$ cat config.mk
export PLATFORM = ihp-sg13g2
export DESIGN_NAME = seq_miter_monitor
export DESIGN_NICKNAME = d
export VERILOG_FILES = /design/src/rtl/miter_pkg.sv /design/src/rtl/sample_delay_line.sv /design/src/rtl/seq_miter_monitor.sv
export SDC_FILE = /design/constraint.sdc
export NUM_CORES = 1
export LEC_CHECK = 0
export BUFFER_PORTS_ARGS = -buffer_cell sg13g2_buf_2
export CAP_MARGIN = 20
export CORE_UTILIZATION = 50
export CTS_BUF_LIST = sg13g2_buf_2
export CTS_CLUSTER_SIZE = 4
export DETAILED_ROUTE_END_ITERATION = 8
export GPL_TIMING_DRIVEN = 0
export PLACE_DENSITY_LB_ADDON = 0.15
export SLEW_MARGIN = 20
export SYNTH_ARGS = -nofsm -noshare
export SYNTH_HDL_FRONTEND = slang
export SYNTH_SLANG_ARGS = --single-unit
$ cat constraint.sdc
create_clock -name clk -period 1.9 [get_ports clk]
set_input_delay 0.095 -clock clk [delete_from_list [all_inputs] [get_ports clk]]
set_output_delay 0.095 -clock clk [all_outputs]
set_load 0.005 [all_outputs]
$ cat src/rtl/miter_pkg.sv
// miter_pkg: shared types and limits for the sequential miter monitor
package miter_pkg;
  typedef enum logic [2:0] {IDLE, WARMUP, CHECK, PASS, FAIL} state_t;
  localparam int MAX_DELAY = 7;
  typedef enum logic {CMP_EQUAL, CMP_DIFF} cmp_t;
endpackage

$ cat src/rtl/sample_delay_line.sv
// sample_delay_line: enabled shift register with sync clear; DEPTH=0 degenerates to a wire
module sample_delay_line #(
  parameter int WIDTH = 1,
  parameter int DEPTH = 0
) (
  input  logic             clk,
  input  logic             rst_n,
  input  logic             clr,
  input  logic             en,
  input  logic [WIDTH-1:0] d,
  output logic [WIDTH-1:0] q
);
  if (DEPTH == 0) begin : g_wire
    logic unused;
    assign unused = ^{clk, rst_n, clr, en};
    assign q = d;
  end else begin : g_sr
    logic [WIDTH-1:0] r [DEPTH];
    always_ff @(posedge clk or negedge rst_n)
      if (!rst_n) r <= '{default: '0};
      else if (clr) r <= '{default: '0};
      else if (en) begin
        r[0] <= d;
        for (int i = 1; i < DEPTH; i++) r[i] <= r[i-1];
      end
    assign q = r[DEPTH-1];
  end
endmodule

$ cat src/rtl/seq_miter_monitor.sv
// seq_miter_monitor: aligns two circuit outputs and issues a sticky bounded-equivalence verdict
module seq_miter_monitor import miter_pkg::*; #(
  parameter int WIDTH   = 1,
  parameter int DELAY_A = 0,
  parameter int DELAY_B = 0,
  parameter int WARM    = 1,
  parameter int BOUND   = 16,
  parameter int CNT_W   = 8
) (
  input  logic             clk,
  input  logic             rst_n,
  input  logic             start,
  input  logic             abort,
  input  logic             valid,
  input  logic [WIDTH-1:0] out_a,
  input  logic [WIDTH-1:0] out_b,
  output logic             busy,
  output logic             done,
  output logic             equiv,
  output logic [CNT_W-1:0] fail_cycle,
  output logic [WIDTH-1:0] fail_bits
);
  if (DELAY_A > MAX_DELAY || DELAY_B > MAX_DELAY || WARM < DELAY_A || WARM < DELAY_B || BOUND < 1)
    begin : g_bad_params
      $error("seq_miter_monitor: illegal parameter combination");
    end
  state_t state, state_n;
  logic [CNT_W-1:0] cnt, cnt_n, fail_cycle_n;
  logic [WIDTH-1:0] a_q, b_q, diff, fail_bits_n;
  logic clr;
  cmp_t cmp;
  sample_delay_line #(.WIDTH(WIDTH), .DEPTH(DELAY_A)) u_dly_a (
    .clk(clk), .rst_n(rst_n), .clr(clr), .en(valid), .d(out_a), .q(a_q));
  sample_delay_line #(.WIDTH(WIDTH), .DEPTH(DELAY_B)) u_dly_b (
    .clk(clk), .rst_n(rst_n), .clr(clr), .en(valid), .d(out_b), .q(b_q));
  assign diff = a_q ^ b_q;
  // case matching sends an unknown compare to the mismatch arm
  always_comb
    case (~|diff)
      1'b1:    cmp = CMP_EQUAL;
      default: cmp = CMP_DIFF;
    endcase
  always_comb begin
    state_n      = state;
    cnt_n        = cnt;
    fail_cycle_n = fail_cycle;
    fail_bits_n  = fail_bits;
    clr          = 1'b0;
    if (abort) begin
      state_n      = IDLE;
      cnt_n        = '0;
      fail_cycle_n = '0;
      fail_bits_n  = '0;
      clr          = 1'b1;
    end else if (start && (state == IDLE || state == PASS || state == FAIL)) begin
      state_n      = WARM > 0 ? WARMUP : CHECK;
      cnt_n        = '0;
      fail_cycle_n = '0;
      fail_bits_n  = '0;
      clr          = 1'b1;
    end else if (valid && state == WARMUP) begin
      state_n = cnt == CNT_W'(WARM - 1) ? CHECK : WARMUP;
      cnt_n   = cnt == CNT_W'(WARM - 1) ? '0 : cnt + CNT_W'(1);
    end else if (valid && state == CHECK) begin
      if (cmp == CMP_DIFF) begin
        state_n      = FAIL;
        fail_cycle_n = cnt;
        fail_bits_n  = diff;
      end else if (cnt == CNT_W'(BOUND - 1)) state_n = PASS;
      else cnt_n = cnt + CNT_W'(1);
    end
  end
  always_ff @(posedge clk or negedge rst_n)
    if (!rst_n) begin
      state      <= IDLE;
      cnt        <= '0;
      fail_cycle <= '0;
      fail_bits  <= '0;
    end else begin
      state      <= state_n;
      cnt        <= cnt_n;
      fail_cycle <= fail_cycle_n;
      fail_bits  <= fail_bits_n;
    end
  assign busy  = state == WARMUP || state == CHECK;
  assign done  = state == PASS || state == FAIL;
  assign equiv = state == PASS;
endmodule

# ---- Word level (Yosys, flattened, before mapping)
# Index checks and enable logic that the tools add are counted.
dict set report totals {
  register_bits 20
  word_cells 55
}
dict set report classes {
  muxes 25
  n_eq_ne 8
  n_reduce_logical 16
  add_sub_neg 1
  n_bitwise 1
}
# cell count
set op_table {}
lappend op_table {{8-bit two-way mux} 12}
lappend op_table {{3-bit two-way mux} 6}
lappend op_table {{8-bit by 1-bit adder with 8-bit output, second input constant} 1}
lappend op_table {{8-bit by 4-bit equality test with 1-bit output, second input constant} 1}
lappend op_table {{8-bit logical NOT} 1}
lappend op_table {{3-bit by 2-bit equality test with 1-bit output, second input constant} 2}
lappend op_table {{1-bit two-way mux} 6}
lappend op_table {{3-bit AND reduction} 2}
lappend op_table {{3-bit nonzero test} 2}
lappend op_table {{5-bit nonzero test} 1}
lappend op_table {{1-bit logical OR} 4}
lappend op_table {{4-bit by 2-bit inequality test with 1-bit output, second input constant} 1}
lappend op_table {{4-bit inequality test, second input constant} 1}
lappend op_table {{4-bit nonzero test} 1}
lappend op_table {{3-bit by 1-bit equality test with 1-bit output, second input constant} 1}
lappend op_table {{3-bit equality test, second input constant} 1}
lappend op_table {{1-bit logical AND} 3}
lappend op_table {{3-bit logical NOT} 1}
lappend op_table {{3-bit inequality test, second input constant} 1}
lappend op_table {{2-bit two-way mux} 1}
lappend op_table {{2-bit AND reduction} 1}
lappend op_table {{1-bit bitwise XOR} 1}

# ---- Logic depth before layout (Yosys ltp)
# Gate-level depths: netlist (run 1).
dict set report depth {
  depth_word 7
  ltp_mapped 7
  depth_no_buf 5
}

# ---- Hierarchy
# Synthesis (run 1) repeated with hierarchy kept, for this count alone.
dict set report hier_totals {
  cells_unflattened 124
  area_unflattened_um2 2057.5
}
# mod n_inst cells_per_inst area_per_inst_um2
set modules_own_cells {}
lappend modules_own_cells {seq_miter_monitor 1 122 2043.0}
lappend modules_own_cells {sample_delay_line 2 1 7.3}

# ---- Least setup slack after synthesis (run 1)
# OpenSTA, ideal clock, no wires.
dict set report synth_path {
  kind {reg2reg}
  startpoint {register state[1]}
  endpoint {register cnt[3]}
  required_ps 1780
  path_stages_with_launch 8
  arrival_time_ps 965
  setup_slack_ps 815
  synth_period_minus_slack_ps 1085
  setup_ps 120
  cell_sequence {dfrbpq_1 mux2_1 a221oi_1 buf_1 o21ai_1 buf_2 a21oi_1 nand2b_1}
}
dict set report synth_via {
  elab_chain_len 6
  word_cells_on_any_way 17
  cone_classes {eq/ne (6); mux (3); reduce/logical (8)}
}
# item line
set synth_rtl {}
lappend synth_rtl {{start, declared} seq_miter_monitor.sv:27} ;# state_t state, state_n;
lappend synth_rtl {{start signal, assigned} seq_miter_monitor.sv:80} ;# state <= state_n;
lappend synth_rtl {{3-bit by 2-bit equality test with 1-bit output or 3-bit logical NOT (tied branches)} seq_miter_monitor.sv:55} ;# end else if (start && (state == IDLE || state == PASS || state == FAIL)) begin
lappend synth_rtl {{1-bit logical OR (2 in series)} seq_miter_monitor.sv:55}
lappend synth_rtl {{1-bit logical AND} seq_miter_monitor.sv:55}
lappend synth_rtl {{4-bit inequality test (no line), or another cell as far along} n/a}
lappend synth_rtl {{3-bit AND reduction (no line) or 8-bit two-way mux (tied branches)} n/a}
lappend synth_rtl {{end signal, assigned} seq_miter_monitor.sv:81} ;# cnt <= cnt_n;
lappend synth_rtl {{end, declared} seq_miter_monitor.sv:28} ;# logic [CNT_W-1:0] cnt, cnt_n, fail_cycle_n;
# Parallel ways exist; a longest one is shown, timed or not.
# A chain may end at the register's enable or synchronous reset.

# ---- Worst setup path after layout (run 1)
dict set report layout_path {
  startpoint {register state[1]}
  endpoint {register fail_cycle[3]}
}
dict set report layout_via {
  elab_chain_len 6
  word_cells_on_any_way 16
  cone_classes {eq/ne (5); mux (2); reduce/logical (9)}
}
# item line
set layout_rtl {}
lappend layout_rtl {{3-bit by 2-bit equality test with 1-bit output or 3-bit logical NOT (tied branches)} seq_miter_monitor.sv:55}
lappend layout_rtl {{1-bit logical OR (2 in series)} seq_miter_monitor.sv:55}
lappend layout_rtl {{1-bit logical AND} seq_miter_monitor.sv:55}
lappend layout_rtl {{3-bit inequality test (no line), or another cell as far along} n/a}
lappend layout_rtl {{3-bit AND reduction (no line) or 8-bit two-way mux (tied branches)} n/a}
lappend layout_rtl {{end signal, assigned} seq_miter_monitor.sv:82} ;# fail_cycle <= fail_cycle_n;
lappend layout_rtl {{end, declared} seq_miter_monitor.sv:20} ;# output logic [CNT_W-1:0] fail_cycle,
# Parallel ways exist; a longest one is shown, timed or not.

==> results of run 1 <==
[cells in the final DEF (no fill, tap or decap)]
| cell | count |
|---|---|
| a21o_1 | 1 |
| a21oi_1 | 17 |
| a221oi_1 | 2 |
| a22oi_1 | 1 |
| and2_1 | 7 |
| and4_1 | 1 |
| buf_1 | 9 |
| buf_2 | 25 |
| buf_4 | 2 |
| dfrbpq_1 | 20 |
| inv_1 | 7 |
| mux2_1 | 6 |
| nand2_1 | 13 |
| nand2b_1 | 4 |
| nand3_1 | 3 |
| nand4_1 | 6 |
| nor2_1 | 6 |
| nor2b_1 | 4 |
| nor2b_2 | 1 |
| nor3_1 | 1 |
| nor4_1 | 2 |
| o21ai_1 | 5 |
| or2_1 | 6 |
| xnor2_1 | 5 |
[critical path, delay by kind of cell (launching register included)]
family	cells	cell delay, ns
and+or+nand+nor	4	0.51
buffers and inverters	3	0.36
DFF	1	0.29
AOI/OAI and AO/OA	1	0.06
[per-layer routing]
| metal | up-vias | routed length [um] | track usage, % |
|---|---|---|---|
| Metal1 | 499 | - | - |
| Metal2 | 409 | 2003 | 15.56 |
| Metal3 | 22 | 1394 | 8.356 |
| Metal4 | 0 | 145 | 0 |
| Metal5 | - | 0 | 0 |
[registers in the layout, indices dropped and copies added (netlist names)]
name	cells
cnt	8
fail_bits	1
fail_cycle	8
state	3
[worst paths after layout]
| path | slack, ns | end | start | depth (start not counted) |
|---|---|---|---|---|
| max in group asynchronous | 1.36 | cnt[3] | rst_n | 3 |
| hold reg to reg | 0.31 | fail_cycle[0] | fail_cycle[0] | 2 |
| hold / removal | 0.17 | state[2] | abort | 3 |
| setup / recovery | 0.55 | fail_cycle[3] | state[1] | 8 |
| setup reg to reg | 0.55 | fail_cycle[3] | state[1] | 8 |
| min in group asynchronous | 0.24 | fail_cycle[5] | rst_n | 2 |
[Yosys cell counts]
cell / count / area share, %
buf_1: 3 / 1.1
xnor2_1: 5 / 3.6
dfrbpq_1: 20 / 49
nor2_1: 6 / 2.2
buf_4: 2 / 1.5
buf_2: 2 / 0.91
nor3_1: 1 / 0.45
inv_1: 7 / 1.9
a221oi_1: 2 / 1.5
nand2_1: 13 / 4.7
nand3_1: 3 / 1.4
nand2b_1: 4 / 1.8
nand4_1: 6 / 3.3
a22oi_1: 1 / 0.54
nor2b_1: 4 / 1.8
o21ai_1: 5 / 2.3
a21o_1: 1 / 0.64
and4_1: 1 / 0.73
and2_1: 7 / 3.2
a21oi_1: 17 / 7.7
mux2_1: 6 / 5.4
nor2b_2: 1 / 0.64
nor4_1: 2 / 1.1
or2_1: 6 / 2.7
[layout make-up]
cell class | count | area, sq um
plain buffers | 7 | 68.95
clock buffers | 5 | 45.36
flip-flops and latches | 20 | 979.8
inverters | 7 | 38.10
repair buffers | 24 | 206.8
fillers | 210 | 1551
multi-input cells | 91 | 912.6
[per-stage QoR]
| step | hold WS, ns | worst slack [ns] | total power, uW | instances |
|---|---|---|---|---|
| finish | 0.1706 | 0.5510 | 1022 | 154 |
| CTS | 0.1609 | 0.5346 | 1028 | 154 |
| detailed placement | 0.2965 | 0.5458 | 894.4 | 149 |
| floorplan | 0.1920 | 0.8153 | 813.9 | 125 |
| global route | 0.1708 | 0.4293 | 1077 | 154 |
| global placement | 0.2816 | 0.6784 | 880.9 | 143 |
[power breakdown]
group | switching [uW] | total, uW | internal (uW)
Clock | 84.2 | 137 | 52.3
Combinational | 134 | 236 | 103
Sequential | 30.8 | 649 | 618
[cell families (layout without fill, tap and decap cells)]
| logic type | count (synthesis) | in the layout | synth area share (%) |
|---|---|---|---|
| muxes | 6 | 6 | 5.445 |
| DFF | 20 | 20 | 49.00 |
| and+or+nand+nor | 54 | 54 | 23.96 |
| xor gates and xnor gates | 5 | 5 | 3.630 |
| buffers and inverters | 14 | 43 | 5.354 |
| AOI/OAI and AO/OA | 26 | 26 | 12.61 |
==> results.cfg, run 1 <==
[hold_path]
hp-class = in -> reg

[sta]
drv_fanout = 0
setup_tns_ns = 0
tightest_slew_ns = 0.2699
fin_crit_ns = 1.349
slew_headroom_pct = 89.24
clock-skew-final_ns = 0.001744
fmax_mhz = 741.3
hold_viol = 0
period_share_pct = 71.00
setup_violations = 0
maxSlewViolCount = 0
rsz0062_at_grt = no

[global_route]
grt_max_degree = 9
grt_overflow = 0
grt_pass1_vias = 982
track_usage_pct = 5.746
antenna_found_initial = 0
grt_pass1_wl_um = 5947

[synth]
synth_cell_types = 24
synth-seq-cells = 20
avgSynthCellArea_sq_um = 16.00
synth_warnings = 1
synth_nets = 132
synth_cells = 125
synth_area_sq_mm = 0.001999
yosysSeqAreaShare_pct = 49.00

[clock_tree]
htreeDepth = 2
cts_root_buf = buf_2
post-cts-setup-buffers = 0
clock_latency_ns = 0.19
clk_pin_slew_ns = 0.06
cts_sinks = 20
cts_tree = done
holdBufCountCts = 0
cts_buffers = 5
cts_buffer_depth = 2
postCtsResizedCells = 0

[die]
rows = 16
core_sq_mm = 0.003803
die_w_um = 98.24
die_area_sq_mm = 0.009650
dieHeight_um = 98.24
initial_core_util_pct = 52.58
tap-cell-count = 0
pin_count = 19

[outcome]
status = finished clean

[critical_path]
cp_max_fo = 8
worst_setup_path_start_kind = flop
crit_required_ns = 1.96
critPathSlowestCell = dfrbpq_1
critPathArrivalTime_ns = 1.41
path_cells = nor2b_1, nand2_1, or2_1, buf_2, buf_1, buf_1, or2_1, a21oi_1
endpoint_kind = flop
timing_worst_setup_path_type = reg -> reg
critPathMaxStageDelay_ns = 0.29

[drt]
drt_wl_total_um = 3543
drt_iter0_drc = 36
vias = 930
vias_per_cell = 6.039
wl_per_cell_um = 23.01
drc_errors = 0
postRouteAntennaNets = 0
firstDrtPassIters = 5

[placement]
dpl-instance-area_sq_mm = 0.002206
gp_congestion = 0.4584
dp_hpwl_um = 2799
io_buffer_count = 18

[layout]
diodes = 0
post-route-cell-area_sq_mm = 0.002252
drive_above_1_share_pct = 18.18
utilization_pct = 59.21
nets = 163
area_growth_pct = 12.61

[run]
maxCapViolCount = 0

[power]
peakVddDrop_mv = 3.430
p_leak_uw = 0.1066
power_density_mw_per_mm2 = 454.0
(Power assumes the default switching activity.)
==> run 2: changes to the inputs <==
- clock period: 1.9 -> 1.25 ns (I/O delays scaled with it)
==> run 2 against run 1 <==
Combinational power increased by 80%. Highest routed layer unchanged. Via count increased by 3.2%. Largest cell class unchanged. Critical path depth unchanged. Power increased by 59%. Routed wire length increased by 7.1%. Clock power increased by 52%. Count of clock-buffer cells in the layout unchanged. Sequential cell count unchanged. First-iteration DRC count increased by 22%. Utilization increased by 3.1 points.
==> results.cfg, run 2 (same netlist as run 1, synthesis figures left out) <==
[outcome]
status = finished clean

[sta]
tightest_slew_ns = 0.2301
hold_viol = 0
period_share_pct = 92.98
clock-skew-final_ns = 0.002084
setup_violations = 0
drv_fanout = 0
slew_headroom_pct = 90.82
maxSlewViolCount = 0
fin_crit_ns = 1.162
fmax_mhz = 860.4

[die]
dieHeight_um = 98.24
core_sq_mm = 0.003803
die_w_um = 98.24
rows = 16
pin_count = 19
die_area_sq_mm = 0.009650
tap-cell-count = 0
initial_core_util_pct = 52.58

[clock_tree]
cts_buffers = 5
cts_root_buf = buf_2
cts_buffer_depth = 2
cts_sinks = 20
htreeDepth = 2
cts_tree = done
clk_pin_slew_ns = 0.06
holdBufCountCts = 0
clock_latency_ns = 0.19

[layout]
nets = 173
post-route-cell-area_sq_mm = 0.002370
drive_above_1_share_pct = 25.00
mostFrequentLayoutCells = buf_2 (29), a21oi_1 (17), dfrbpq_1 (17), buf_1 (14), nand2_1 (12)
largestRegisters = cnt: 8 flops, fail_cycle: 8 flops, state: 3 flops
diodes = 0
area_growth_pct = 18.51
nFillCells = 204
utilization_pct = 62.31
final_cells = 164
final_common_cell = buf_2

[drt]
drc_errors = 0
dr_wl_metal4_um = 144
dr_wl_metal3_um = 1444
top_layer = Metal4
vias_per_cell = 5.854
postRouteAntennaNets = 0
vias = 960
firstDrtPassIters = 4
wl_metal2_um = 2204
drt_wl_total_um = 3793
drt_iter0_drc = 44
wl_per_cell_um = 23.13

[critical_path]
worst_setup_path_start_kind = flop
timing_worst_setup_path_type = reg -> reg
cp_max_fo = 8
endpoint_kind = flop
reg2reg_depth = 8
r2r-start = state[0]
startpoint = state[0]
worstReg2RegEnd = cnt[3]
r2r_slack_ns = 0.09
crit_required_ns = 1.32
critPathArrivalTime_ns = 1.23

[global_route]
track_usage_pct = 5.869
grt_overflow = 0
grt_max_degree = 9
grt_pass1_vias = 986
antenna_found_initial = 0
grt_pass1_wl_um = 6084

[placement]
gp_congestion = 0.4584
dpl-instance-area_sq_mm = 0.002206
io_buffer_count = 18
dp.cells = 149
dp_hpwl_um = 2799

[hold_path]
min_to = state[2]
whs_path_depth = 3
hp-class = in -> reg
hp-start = abort

[run]
maxCapViolCount = 0

[power]
peakVddDrop_mv = 5.271
power_density_mw_per_mm2 = 685.8
p_leak_uw = 0.1010
-- run 2: final cells by class --
cell class	count	area [sq um]	area share [%]
Sequential cell	20	985.2	41.58
Inverter	7	38.10	1.608
Buffer	7	70.76	2.986
Clock buffer	5	45.36	1.914
Timing Repair Buffer	34	292.1	12.33
Multi-Input combinational cell	91	938.0	39.59
-- run 2: timing repair --
action | 4_1_cts | 5_1_grt
gates resized for setup | 2 | 10
hold endpoints to repair | 0 | 0
setup endpoints to repair | 9 | 9
pin swaps | 0 | 1
setup buffers | 2 | 8
-- run 2: worst max path at each step --
stage                                to
after global routing             cnt[2]
final                            cnt[3]
after detailed placement  fail_cycle[3]
after CTS                        cnt[3]
after floorplan                  cnt[3]
after global placement           cnt[2]
-- run 2: routing by layer --
layer   GRT usage, %  vias to the layer above
Metal4             0                        0
Metal3         8.279                       22
Metal5             0                        -
Metal1             -                      519
Metal2         16.23                      419
-- run 2: metrics by stage --
step	TNS [ns]	worst slack (ns)	power (uW)	hold slack (ns)
global route	-0.01024	-0.007579	1712	0.1373
floorplan	0	0.1653	1237	0.1595
finish	0	0.08781	1625	0.1417
detailed placement	-0.3102	-0.1042	1360	0.2965
CTS	0	0.01670	1575	0.1284
global placement	0	0.02844	1339	0.2816
-- run 2: report_power, final --
group | total, uW | internal (uW) | switching, uW
combinational | 425 | 200 | 225
clock | 208 | 79.5 | 128
sequential | 992 | 946 | 46.6
-- run 2: critical path, stage by stage, from the launching register on --
cell	delay [ns]
dfrbpq_2	0.23
nor2b_2	0.11
buf_2	0.09
a221oi_1	0.15
buf_4	0.14
buf_2	0.12
nand2_1	0.07
a21oi_1	0.07
nand2b_1	0.08
